[config.mk]
export PLATFORM = asap7
export DESIGN_NAME = crc_host_sequencer
export DESIGN_NICKNAME = d
export VERILOG_FILES = /design/src/rtl/crc_dec_pkg.sv /design/src/rtl/crc_readback_assembler.sv /design/src/rtl/crc_host_sequencer.sv
export SDC_FILE = /design/constraint.sdc
export NUM_CORES = 1
export LEC_CHECK = 0
export ABC_AREA = 1
export BUFFER_PORTS_ARGS = -buffer_cell BUFx2_ASAP7_75t_R
export CORE_UTILIZATION = 39
export CORNER = BC
export DETAILED_ROUTE_END_ITERATION = 8
export PLACE_DENSITY = 0.62
export SLEW_MARGIN = 20
export SYNTH_ARGS = -nofsm -noshare
export SYNTH_HDL_FRONTEND = slang
export SYNTH_SLANG_ARGS = --single-unit
[constraint.sdc]
# times in ps, capacitances in fF
create_clock -name clk -period 336 [get_ports clk]
set_clock_uncertainty 10 [all_clocks]
set_input_delay 16.8 -clock clk [delete_from_list [all_inputs] [get_ports clk]]
set_output_delay 16.8 -clock clk [all_outputs]
set_load 2 [all_outputs]
[src/rtl/crc_dec_pkg.sv]
// Shared types for the CRC decelerator host sequencer: command codes, FSM states and
// the default maximum CRC width.
package crc_dec_pkg;

    localparam int unsigned BITWIDTH_DEFAULT = 32;

    typedef enum logic [1:0] {
        CmdReset   = 2'd0,
        CmdSetup   = 2'd1,
        CmdMessage = 2'd2,
        CmdFinal   = 2'd3
    } dut_cmd_e;

    typedef enum logic [3:0] {
        StIdle,
        StSetup,
        StSetupRel,
        StMsgLead,
        StMsgLo,
        StMsgHi,
        StMsgShift,
        StMsgStall,
        StFinIdx,
        StFinDrain,
        StDone
    } state_e;

    function automatic logic [4:0] clamp_count(logic [4:0] value, logic [4:0] limit);
        return (value > limit) ? limit : value;
    endfunction

endpackage

[src/rtl/crc_readback_assembler.sv]
// Captures decelerator readback bytes two cycles after each index is issued and
// assembles them into the zero-extended CRC result.
module crc_readback_assembler
    import crc_dec_pkg::*;
#(
    parameter int unsigned BITWIDTH = BITWIDTH_DEFAULT
) (
    input  logic                clk,
    input  logic                rst_n,
    input  logic                clear,
    input  logic                idx_valid,
    input  logic [2:0]          idx,
    input  logic [7:0]          rdata,
    output logic [BITWIDTH-1:0] crc_value
);

    localparam int unsigned NBytes = BITWIDTH / 8;
    localparam int unsigned NSlots = (NBytes > 8) ? 8 : NBytes;

    logic [1:0]          vld_q;
    logic [2:0]          idx1_q;
    logic [2:0]          idx2_q;
    logic [BITWIDTH-1:0] crc_q;

    // Two-stage index pipeline matches the decelerator's readback latency.
    always_ff @(posedge clk or negedge rst_n) begin
        if (!rst_n) begin
            vld_q  <= 2'b00;
            idx1_q <= 3'd0;
            idx2_q <= 3'd0;
            crc_q  <= '0;
        end else begin
            vld_q  <= {vld_q[0], idx_valid};
            idx1_q <= idx;
            idx2_q <= idx1_q;
            if (clear) begin
                crc_q <= '0;
            end else if (vld_q[1]) begin
                for (int i = 0; i < NSlots; i++) begin
                    if (idx2_q == 3'(i)) begin
                        crc_q[8*i +: 8] <= rdata;
                    end
                end
            end
        end
    end

    assign crc_value = crc_q;

endmodule

[src/rtl/crc_host_sequencer.sv]
// Host-side sequencer: streams CRC configuration and message nibbles into the decelerator,
// then reads the result back one byte at a time.
module crc_host_sequencer
    import crc_dec_pkg::*;
#(
    parameter int unsigned BITWIDTH = BITWIDTH_DEFAULT
) (
    input  logic                clk,
    input  logic                rst_n,
    input  logic                setup_start,
    input  logic [5:0]          cfg_width,
    input  logic                cfg_reflect_in,
    input  logic                cfg_reflect_out,
    input  logic [BITWIDTH-1:0] cfg_poly,
    input  logic [BITWIDTH-1:0] cfg_init,
    input  logic [BITWIDTH-1:0] cfg_xor,
    input  logic                byte_valid,
    input  logic [7:0]          byte_data,
    input  logic                byte_last,
    output logic                byte_ready,
    output logic [1:0]          dut_cmd,
    output logic [3:0]          dut_data,
    input  logic [7:0]          dut_rdata,
    output logic                crc_valid,
    output logic [BITWIDTH-1:0] crc_value,
    output logic                busy
);

    // Nibble and byte counts never exceed what a 6-bit width field can express.
    localparam int unsigned NMaxInt = (BITWIDTH / 4 > 16) ? 16 : BITWIDTH / 4;
    localparam int unsigned BMaxInt = (BITWIDTH / 8 > 8) ? 8 : BITWIDTH / 8;
    localparam logic [4:0]  NMax    = 5'(NMaxInt);
    localparam logic [4:0]  BMax    = 5'(BMaxInt);

    state_e              state_q, state_d;
    dut_cmd_e            cmd;
    logic [5:0]          cnt_q, cnt_d;
    logic [4:0]          width_q;
    logic                refl_in_q, refl_out_q;
    logic [BITWIDTH-1:0] poly_q, init_q, xor_q;
    logic [4:0]          n_q;
    logic [3:0]          b_q;
    logic [3:0]          byte_hi_q;
    logic                last_q;
    logic                start;
    logic                accept;
    logic                rb_valid;
    logic [4:0]          n_raw, b_raw, b_clamped;
    logic [5:0]          n_ext;
    logic [5:0]          setup_last;
    logic [3:0]          setup_nibble;

    function automatic logic [3:0] nibble_at(logic [BITWIDTH-1:0] vec, logic [5:0] idx);
        logic [BITWIDTH-1:0] shifted;
        shifted = vec >> {idx, 2'b00};
        return shifted[3:0];
    endfunction

    assign start      = (state_q == StIdle) && setup_start;
    assign accept     = byte_valid && byte_ready;
    assign n_raw      = {1'b0, cfg_width[5:2]} + 5'd1;
    assign b_raw      = {2'b00, cfg_width[5:3]} + 5'd1;
    assign b_clamped  = clamp_count(b_raw, BMax);
    assign n_ext      = {1'b0, n_q};
    assign setup_last = 6'd3 * n_ext + 6'd2;
    assign busy       = (state_q != StIdle);
    assign dut_cmd    = cmd;

    always_ff @(posedge clk or negedge rst_n) begin
        if (!rst_n) begin
            width_q    <= '0;
            refl_in_q  <= 1'b0;
            refl_out_q <= 1'b0;
            poly_q     <= '0;
            init_q     <= '0;
            xor_q      <= '0;
            n_q        <= '0;
            b_q        <= '0;
        end else if (start) begin
            width_q    <= cfg_width[4:0];
            refl_in_q  <= cfg_reflect_in;
            refl_out_q <= cfg_reflect_out;
            poly_q     <= cfg_poly;
            init_q     <= cfg_init;
            xor_q      <= cfg_xor;
            n_q        <= clamp_count(n_raw, NMax);
            b_q        <= b_clamped[3:0];
        end
    end

    always_ff @(posedge clk or negedge rst_n) begin
        if (!rst_n) begin
            byte_hi_q <= '0;
            last_q    <= 1'b0;
        end else if (start) begin
            last_q    <= 1'b0;
        end else if (accept) begin
            byte_hi_q <= byte_data[7:4];
            last_q    <= byte_last;
        end
    end

    always_ff @(posedge clk or negedge rst_n) begin
        if (!rst_n) begin
            state_q <= StIdle;
            cnt_q   <= '0;
        end else begin
            state_q <= state_d;
            cnt_q   <= cnt_d;
        end
    end

    // Setup stream: config_lo, config_hi, poly, init, xor (LS nibble first), trailing zero.
    always_comb begin
        setup_nibble = 4'd0;
        if (cnt_q == 6'd0) begin
            setup_nibble = width_q[3:0];
        end else if (cnt_q == 6'd1) begin
            setup_nibble = {1'b0, width_q[4], refl_out_q, refl_in_q};
        end else if (cnt_q < n_ext + 6'd2) begin
            setup_nibble = nibble_at(poly_q, cnt_q - 6'd2);
        end else if (cnt_q < 6'd2 * n_ext + 6'd2) begin
            setup_nibble = nibble_at(init_q, cnt_q - n_ext - 6'd2);
        end else if (cnt_q < setup_last) begin
            setup_nibble = nibble_at(xor_q, cnt_q - 6'd2 * n_ext - 6'd2);
        end
    end

    always_comb begin
        state_d    = state_q;
        cnt_d      = cnt_q;
        cmd        = CmdReset;
        dut_data   = 4'd0;
        byte_ready = 1'b0;
        crc_valid  = 1'b0;
        rb_valid   = 1'b0;
        unique case (state_q)
            StIdle: begin
                if (setup_start) begin
                    state_d = StSetup;
                    cnt_d   = '0;
                end
            end
            StSetup: begin
                cmd      = CmdSetup;
                dut_data = setup_nibble;
                if (cnt_q == setup_last) begin
                    state_d = StSetupRel;
                    cnt_d   = '0;
                end else begin
                    cnt_d = cnt_q + 6'd1;
                end
            end
            StSetupRel: begin
                cmd     = CmdFinal;
                state_d = byte_valid ? StMsgLead : StMsgStall;
            end
            StMsgLead: begin
                cmd     = CmdMessage;
                state_d = StMsgLo;
            end
            StMsgLo: begin
                cmd        = CmdMessage;
                dut_data   = byte_data[3:0];
                byte_ready = 1'b1;
                state_d    = StMsgHi;
            end
            StMsgHi: begin
                cmd      = CmdMessage;
                dut_data = byte_hi_q;
                state_d  = StMsgShift;
                cnt_d    = '0;
            end
            StMsgShift: begin
                cmd = CmdMessage;
                if (cnt_q == 6'd7) begin
                    cnt_d = '0;
                    if (last_q) begin
                        state_d = StFinIdx;
                    end else if (byte_valid) begin
                        state_d = StMsgLo;
                    end else begin
                        state_d = StMsgStall;
                    end
                end else begin
                    cnt_d = cnt_q + 6'd1;
                end
            end
            StMsgStall: begin
                // FINAL rather than RESET keeps the decelerator's accumulator intact.
                cmd = CmdFinal;
                if (byte_valid) begin
                    state_d = StMsgLead;
                end
            end
            StFinIdx: begin
                cmd      = CmdFinal;
                dut_data = cnt_q[3:0];
                rb_valid = 1'b1;
                if (cnt_q[3:0] == b_q - 4'd1) begin
                    state_d = StFinDrain;
                    cnt_d   = '0;
                end else begin
                    cnt_d = cnt_q + 6'd1;
                end
            end
            StFinDrain: begin
                cmd      = CmdFinal;
                dut_data = b_q - 4'd1;
                if (cnt_q == 6'd1) begin
                    state_d = StDone;
                    cnt_d   = '0;
                end else begin
                    cnt_d = cnt_q + 6'd1;
                end
            end
            StDone: begin
                crc_valid = 1'b1;
                state_d   = StIdle;
            end
            default: begin
                state_d = StIdle;
            end
        endcase
    end

    crc_readback_assembler #(
        .BITWIDTH (BITWIDTH)
    ) u_readback (
        .clk       (clk),
        .rst_n     (rst_n),
        .clear     (start),
        .idx_valid (rb_valid),
        .idx       (cnt_q[2:0]),
        .rdata     (dut_rdata),
        .crc_value (crc_value)
    );

endmodule
==> metrics, run 1 <==
core area 360 um2; Core Rows 70; Hold Slack 2.50 ps; Gate Count Post-Synth 1030; Placed Instance Area 164 um2; fin crit share 1.13; Max Clk Rate 2630 MHz; Starting DRT DRC Count 297; Setup WS post-layout -43.8 ps; io pins 166; GR Overflow Total 0; Seq/Total Area, Yosys 0.439; Initial Util 0.395; largest net degree at the start of global routing 97; hpwl dp 2.36 mm; final core utilization 0.582; min Tclk post-route 380 ps; Inst Count DP 1466; clock latency on the worst-skew pair 65 ps; Leak Pwr 108 nW; vias 12.5k; commonest non-fill, non-tap cell in the layout BUFx2; Distinct cells, synth 41; DRC Markers 0; Pre-antenna DRT Iters 4; Final Cell Area 210 um2; GRT Max-Usage Layer M2; Pwr Total 5.75 mW; H-tree depth 4; cell area after synthesis 142 um2; Clk pin slew, worst setup/hold paths 14 ps; predominant post-synthesis flop cell DFFASRHQNx1; RSZ-0062 raised after global routing yes; Worst Path Required 309 ps; pins over their slew limit 0; Routed Antenna Nets 0; M3 track demand over resource 0.193; GR Util All Layers 0.0923; crit path capture type output port; startpoint types register; Antenna diodes 0; Die Width 21.1 um; pre-CTS WS 0.327 ps; Final TNS setup -173 ps; async set or reset register ratio after synthesis 1.00; drt wl/cell 1.78 um; commonest cells after routing, fill and taps aside 700 x BUFx2, 165 x AO21x1, 165 x DFFASRHQNx1, 165 x TIEHIx1, 154 x NOR2x1; Pwr Density 27500 mW/mm2; Longest Clk Path Bufs 2; nets 2030; Worst-Margin Slew 246 ps; vias per std cell 6.10; flops & latches, synth 165; Worst IR Drop VDD 0.00947 V; Hold WC Path Type in -> reg; Worst EP arrival 353 ps; failing checks negative setup slack; first-pass GRT wire length 5.38 mm; Detailed Route WL 3.65 mm; CTS tree done; M2 Resource Use GR 0.206; PortBufs 165; final hold vios 0; Max-cap violations 0; Slew HR 0.232; Area Overhead vs Synth 47.1%; CP Class reg -> out; mean post-synth cell area 0.138 um2; DIE AREA 446 um2; RD Place Congestion 0.564; die height 21.1 um; final setup vio count 4; Yosys warning count 1; Clk Tree Root Cell BUFx4; status finished with violations; CTS sink cnt 165; CTS Buf Count 17; Max FO, Critical Path 4; vias in the first global route 11.1k; Non-Filler Instances 2050; M4 usage 0.0275; layout cell share with drive strength beyond 1 0.460
kinds of logic after synthesis:
| logic type | count (synthesis) | synth area share |
|---|---|---|
| xor+xnor | 25 | 0.0281 |
| buf+inv | 185 | 0.0760 |
| compound gates | 341 | 0.249 |
| other cells | 1 | 0.000307 |
| fa+ha+maj | 7 | 0.00952 |
| simple gates | 306 | 0.198 |
| flops | 165 | 0.439 |
worst paths after layout:
| kind | depth (start not counted) | end | slack [ps] | from |
|---|---|---|---|---|
| worst min register to register | 1 | u_readback.idx2_q[2]$_DFF_PN0_ | 21 | u_readback.idx1_q[2]$_DFF_PN0_ |
| max in group asynchronous | 7 | poly_q[21]$_DFFE_PN0P_ | 199 | rst_n |
| worst min-delay path | 6 | xor_q[11]$_DFFE_PN0P_ | 2 | cfg_xor[11] |
| worst max register to register | 14 | state_q[1]$_DFFE_PN0P_ | 35 | n_q[1]$_DFFE_PN0P_ |
| worst max-delay path | 14 | dut_data[2] | -44 | n_q[1]$_DFFE_PN0P_ |
| min in group asynchronous | 6 | init_q[29]$_DFFE_PN0P_ | 3 | rst_n |
what timing repair did:
action | in CTS | in global routing
hold buffers | 302 | 236
resized for setup | 9 | 1
pin swaps | 16 | 4
cloned | 0 | 0
setup endpoints to repair | 4 | 4
endpoints found under the hold margin | 316 | 151
setup buffers | 7 | 9
worst max-delay path: stages, from the launching register on:
cell,delay (ps)
DFFASRHQNx1,50
BUFx3,21
NOR2x2,11
OAI21x1,10
FAx1,17
INVx1,14
FAx1,24
FAx1,38
NAND2x1,12
AOI21x1,22
OAI21x1,15
OAI21x1,10
AOI21x1,11
OAI21x1,13
BUFx3,15
where the power goes:
part | total, mW | internal (mW) | switching [mW]
sequential | 1.38 | 1.11 | 0.268
clock | 0.666 | 0.379 | 0.287
combinational | 3.71 | 1.75 | 1.96
total | 5.75 | 3.24 | 2.51
layer usage:
layer	wire [um]	part of all wire
M5	109	0.030
M2	1340	0.37
M4	293	0.080
M6	0	0
M3	1900	0.52
M7	0	0
cell type report:
type                            count  area, um2
Multi-Input combinational cell    679       69.3
Inverter                          124       5.61
Tie cell                          165       7.22
Tap cell                          140       4.08
Sequential cell                   165       62.5
Timing Repair Buffer              747       55.8
Fill cell                        1832        151
Clock inverter                      6      0.510
Clock buffer                       24       4.51
synth_stat cells, drive strengths merged (4+ instances only):
cell type / n / area, um2
BUF: 61 / 5.23
AOI211: 4 / 0.700
XNOR2: 5 / 0.802
OAI22: 6 / 0.875
AND2: 20 / 1.75
OA21: 31 / 3.16
OAI21: 61 / 7.12
XOR2: 20 / 3.21
AOI21: 53 / 6.18
NAND3: 11 / 1.76
AND3: 45 / 3.94
NOR2: 156 / 13.6
NAND2: 58 / 5.19
AND4: 7 / 0.714
AO22: 4 / 0.525
INV: 124 / 5.60
FA: 6 / 1.22
DFFASRHQN: 165 / 62.5
OA211: 4 / 0.467
AOI22: 7 / 1.02
AO21: 165 / 14.4
state kept, by name, indices dropped and copies added (netlist names):
signal                count
refl_in_q                 1
n_q                       4
poly_q                   32
byte_hi_q                 4
b_q                       3
cnt_q                     6
state_q                   4
u_readback.idx1_q         3
refl_out_q                1
width_q                   5
u_readback.idx2_q         3
xor_q                    32
init_q                   32
u_readback.crc_value     32
last_q                    1
u_readback.vld_q          2
(Power assumes the default switching activity.)
==> run 2: changes to the inputs <==
MAX_ROUTING_LAYER = M5   (was default)
==> run 2 against run 1 <==
The flow still finishes with violations (negative setup slack). Combinational power barely moved. Worst hold slack worse by 1.7 ps. Worst setup slack gained 0.71 ps. Critical path type unchanged.
==> metrics, run 2 (synthesis gave the netlist of run 1 again) <==
pins over their slew limit 0 (unchanged); PortBufs 165 (unchanged); Clk Tree Root Cell BUFx4; die height 21.1 um (unchanged); GR Overflow Total 0 (unchanged); CTS sink cnt 165 (unchanged); Antenna diodes 0 (unchanged); Starting DRT DRC Count 255 (-14%); Slew HR 0.192 (-0.0402); Setup WS post-layout -43.1 ps (+0.711 ps); Routed Antenna Nets 0 (unchanged); CP delay by family, top adder cells; Longest Clk Path Bufs 2 (unchanged); layout cell share with drive strength beyond 1 0.451 (-0.00833); vias in the first global route 11.0k (-0.83%); core area 360 um2 (unchanged); hpwl dp 2.38 mm (+1.1%); Core Rows 70 (unchanged); commonest cells after routing, fill and taps aside 669 x BUFx2, 165 x AO21x1, 165 x DFFASRHQNx1, 165 x TIEHIx1, 154 x NOR2x1; Buf/Inv on CP 4 (+1); Non-Filler Instances 2021 (-1.4%); RSZ-0062 raised after global routing yes; CTS tree done; Worst IR Drop VDD 0.00876 V (-7.5%); vias 12.3k (-1.2%); Hold Slack 0.843 ps (-1.66 ps); Worst EP arrival 352 ps (about the same); final hold vios 0 (unchanged); H-tree depth 4 (unchanged); final setup vio count 4 (unchanged); drt wl/cell 1.80 um (+1.2%); Detailed Route WL 3.64 mm (-0.25%); pre-CTS WS 0.911 ps (+0.584 ps); RD Place Congestion 0.629 (+12%); first-pass GRT wire length 5.39 mm (about the same); status finished with violations; CP Class reg -> out; nets 1999 (-1.5%); largest net degree at the start of global routing 95 (-2.1%); GR Util All Layers 0.121 (+0.0283); M3 track demand over resource 0.197 (+0.00404); Max FO, Critical Path 4 (unchanged); CP Cell Sequence INVx2 > BUFx6f > NOR2x2 > OAI21x1 > FAx1 > INVx1 > FAx1 > FAx1 > NAND2x1 > AOI21x1 > AOI21x1 > OAI21x1 > AOI21x1 > OAI21x1 > BUFx3; Inst Count DP 1469 (+0.20%); Die Width 21.1 um (unchanged); io pins 166 (unchanged); min Tclk post-route 379 ps (-0.711 ps); GRT Max-Usage Layer M2; Pwr Density 27700 mW/mm2 (+0.94%); Area Overhead vs Synth 45.8%; Worst-Margin Slew 259 ps (+12.9 ps); failing checks negative setup slack; Max Clk Rate 2640 MHz (+0.19%); crit path capture type output port; DIE AREA 446 um2 (unchanged); CTS Buf Count 17 (unchanged); Max-cap violations 0 (unchanged); fin crit share 1.13 (-0.00212); Clk pin slew, worst setup/hold paths 15 ps (about the same); DRC Markers 0 (unchanged); startpoint types register; Worst Path Required 309 ps (about the same); Hold WC Path Type in -> reg; clock latency on the worst-skew pair 65 ps (about the same); Final TNS setup -168 ps (+4.99 ps); M4 usage 0.0213 (-0.00620); Initial Util 0.395 (unchanged); CP max stage delay 49 ps (about the same); commonest non-fill, non-tap cell in the layout BUFx2; Pre-antenna DRT Iters 4 (unchanged); Pwr Total 5.76 mW (about the same); M2 Resource Use GR 0.209 (+0.00279); CP max stage cell DFFASRHQNx1; Leak Pwr 106 nW (-0.99%); vias per std cell 6.11 (+0.18%)
[run 2: cell count changes in the layout (fill, tap and decap cells not counted)]
cell          change
BUFx12            +1
BUFx2            -31
BUFx3             +2
BUFx6f            -2
BUFx8             -1
CKINVDCx5p33      +1
INVx4             -1
INVx5             +2
[run 2: worst paths after layout]
| path | to | slack [ps] | depth (start not counted) | from |
|---|---|---|---|---|
| setup / recovery | dut_data[3] | -43 | 15 | n_q[1]$_DFFE_PN0P_ |
| hold / removal | poly_q[21]$_DFFE_PN0P_ | 0.8 | 6 | cfg_poly[21] |
| setup reg to reg | poly_q[24]$_DFFE_PN0P_ | 27 | 6 | state_q[0]$_DFFE_PN0P_ |
| hold reg to reg | u_readback.idx2_q[0]$_DFF_PN0_ | 20 | 1 | u_readback.idx1_q[0]$_DFF_PN0_ |
| max in group asynchronous | byte_hi_q[2]$_DFFE_PN0P_ | 222 | 7 | rst_n |
| min in group asynchronous | init_q[9]$_DFFE_PN0P_ | 3 | 6 | rst_n |
[run 2: repair_timing]
action                                 4_1_cts  5_1_grt
endpoints found under the hold margin      316      151
setup endpoints to repair                    4        4
hold buffers                               305      202
setup buffers                               13        0
pin swaps                                   21        4
resized for setup                            9        0
[run 2: final cells by class]
type	instances	area (um2)
fill	1866	153
multi-input combinational	679	69.3
sequential	165	62.5
timing repair buffer	716	53.4
tie	165	7.22
inverter	124	5.61
clock buffer	24	4.56
tap	140	4.08
clock inverter	8	0.948
[run 2: tightest hold or removal path: stages]
cell,delay (ps)
BUFx2,10
BUFx2,12
BUFx2,12
BUFx2,12
AO21x1,14
BUFx2,13
[run 2: power by group]
part	total (mW)	internal (mW)	switching, mW
registers	1.38	1.11	0.267
clock network	0.691	0.391	0.300
logic	3.69	1.74	1.95
[run 2: stage by stage]
step | util | cell area, um2
2_1_floorplan | - | 150
3_5_place_dp | 0.455 | 164
4_1_cts | 0.536 | 193
6_report | 0.576 | 208
3_3_place_gp | 0.455 | 164
5_1_grt | 0.576 | 208
[run 2: layer usage]
metal / wire, um / up-vias
M5: 100 / 0
M1: - / 4874
M6: 0 / 0
M2: 1370 / 6751
M3: 1920 / 612
M4: 255 / 103
M7: 0 / -
==> run 3: changes to the inputs <==
CELL_PAD_IN_SITES_DETAIL_PLACEMENT = 0   (was default)
CELL_PAD_IN_SITES_GLOBAL_PLACEMENT = 2   (was default)
PLACE_DENSITY = 0.83   (was 0.62)
SETUP_SLACK_MARGIN = 40.0   (was default)
clock period = 450 ps   (was 336 ps; I/O delays follow)
==> run 3 against run 2 <==
Largest power group unchanged. Count of clock-buffer cells in the layout is 3 lower. Register-to-register slack better by 110 ps. Routed wire length is 2.0% lower. Core utilization is 0.81 points lower. The run now ends clean. First-iteration DRC count is 7.5% lower. Worst setup slack better by 99 ps. Worst hold slack better by 2.6 ps. Critical path depth is 1 lower. Sequential share of layout area is 0.43 points higher. Sequential power is 25% lower. Design area is 1.4% lower. Die area stayed put.
==> metrics, run 3 (synthesis gave the netlist of run 1 again) <==
vias in the first global route 10.7k (-2.7%); Leak Pwr 104 nW (-2.0%); die height 21.1 um (unchanged); Longest Clk Path Bufs 2 (unchanged); Hold WC Path Type in -> reg; vias 12.1k (-2.1%); Highest Signal Layer M5; Pre-antenna DRT Iters 4 (unchanged); CP Cell Sequence BUFx6f > INVx5 > NOR2x1 > OR2x2 > FAx1 > INVx1 > BUFx3 > OAI21x1 > AOI21x1 > NAND3x1 > OAI21x1 > AOI21x1 > OAI21x1 > BUFx2; CP Class reg -> out; nets 1963 (-1.8%); CTS Buf Count 17 (unchanged); Routed Antenna Nets 0 (unchanged); CTS tree done; Detailed Route WL 3.57 mm (-2.0%); CP max stage delay 53 ps (+4 ps); M3 routed WL 1.84 mm (-3.8%); final core utilization 0.568 (-0.00813); core area 360 um2 (unchanged); commonest cells after routing, fill and taps aside 637 x BUFx2, 165 x AO21x1, 165 x DFFASRHQNx1, 165 x TIEHIx1, 155 x NOR2x1; Antenna diodes 0 (unchanged); startpoint types register; final hold vios 0 (unchanged); Area Overhead vs Synth 43.7%; DR WL M4 194 um (-24%); vias per std cell 6.09 (-0.33%); PortBufs 165 (unchanged); fin crit share 0.876; Worst-Margin Slew 280 ps (+21.2 ps); Clk Tree Root Cell BUFx4; Pwr Density 20800 mW/mm2 (-25%); RSZ-0062 raised after global routing no; Initial Util 0.395 (unchanged); Core Rows 70 (unchanged); drt wl/cell 1.80 um (-0.23%); Starting DRT DRC Count 236 (-7.5%); layout cell share with drive strength beyond 1 0.441 (-0.0107); final setup vio count 0 (-4); Worst Path Required 418 ps (+108 ps); H-tree depth 4 (unchanged); CTS sink cnt 165 (unchanged); Max FO, Critical Path 10 (+6); Max Clk Rate 2540 MHz; status completed; Worst path most repeated cell OAI21x1; first-pass GRT wire length 5.31 mm (-1.5%); GR Overflow Total 0 (unchanged); DRC Markers 0 (unchanged); Die Width 21.1 um (unchanged); Max-cap violations 0 (unchanged); RD Place Congestion 0.632 (+0.46%); crit path capture type output port; min Tclk post-route 394 ps; hpwl dp 2.38 mm (-0.37%); GR Util All Layers 0.119 (-0.00161); clock latency on the worst-skew pair 65 ps (about the same); M2 Wirelength 1.43 mm (+4.7%); largest net degree at the start of global routing 121 (+27%); io pins 166 (unchanged); Worst EP arrival 362 ps (+10 ps); Worst IR Drop VDD 0.00613 V (-30%); DIE AREA 446 um2 (unchanged); Slew HR 0.125 (-0.0662); Final TNS setup 0 ps (+168 ps); pins over their slew limit 0 (unchanged); commonest non-fill, non-tap cell in the layout BUFx2; CP max stage cell FAx1; Clk pin slew, worst setup/hold paths 13 ps (-2 ps)
==> run 3: cell count changes in the layout (fill, tap and decap cells not counted), moves of 3 or more <==
cell,change
BUFx2,-32
BUFx12,-3
BUFx3,-3
INVx5,+4
BUFx6f,-4
==> run 3: metal layers <==
layer / vias to the layer above / track usage
M6: 0 / -
M1: 4802 / -
M2: 6668 / 0.214
M5: 0 / 0.0222
M4: 99 / 0.0210
M3: 511 / 0.188
M7: - / -
==> run 3: stage by stage <==
stage               hold WS (ps)  power, mW  instance area (um2)  cells  worst slack, ps
finish                      3.40       4.26                  205   1985             55.7
detailed placement          21.4       3.36                  162   1453             65.3
global route              -0.249       4.42                  205   1985             39.7
CTS                        -40.3       4.14                  190   1791             40.2
global placement            20.9       3.34                  162   1453             70.5
floorplan                  -4.40       3.09                  150   1194              110
==> run 3: final timing paths <==
path | startpoint | end | slack, ps | cells past startpoint
worst min register to register | u_readback.idx1_q[2]$_DFF_PN0_ | u_readback.idx2_q[2]$_DFF_PN0_ | 19 | 1
worst max register to register | state_q[0]$_DFFE_PN0P_ | xor_q[31]$_DFFE_PN0P_ | 134 | 7
max in group asynchronous | rst_n | xor_q[28]$_DFFE_PN0P_ | 379 | 5
worst min-delay path | setup_start | width_q[3]$_DFFE_PN0P_ | 3 | 5
worst max-delay path | n_q[1]$_DFFE_PN0P_ | dut_data[0] | 56 | 14
min in group asynchronous | rst_n | width_q[0]$_DFFE_PN0P_ | 5 | 5
==> run 3: area by class of cell <==
cell class	count	area, um2
Clock inverter	11	1.27
Fill cell	1944	156
Inverter	124	5.69
Multi-Input combinational cell	679	69.2
Tie cell	165	7.22
Tap cell	140	4.08
Clock buffer	21	3.97
Sequential cell	165	62.5
Timing Repair Buffer	680	50.8
==> run 3: repair_timing <==
item,in CTS,in global routing
endpoints found under the hold margin,214,214
pin swaps,4,5
setup buffers,6,21
setup endpoints to repair,4,4
hold buffers,300,172
resized for setup,6,5
==> run 3: power breakdown <==
| part | switching [mW] | internal (mW) |
|---|---|---|
| sequential | 0.200 | 0.831 |
| clock | 0.234 | 0.260 |
| combinational | 1.45 | 1.29 |
| total | 1.88 | 2.38 |
==> run 3: worst max-delay path: cells and delay by family (launching register included) <==
kind	cells	cell delay [ps]
flip-flops	1	42
AO/OA/AOI/OAI	5	52
adder cells (fa/ha/maj)	1	53
AND/OR/NAND/NOR	3	45
buffers and inverters	5	99
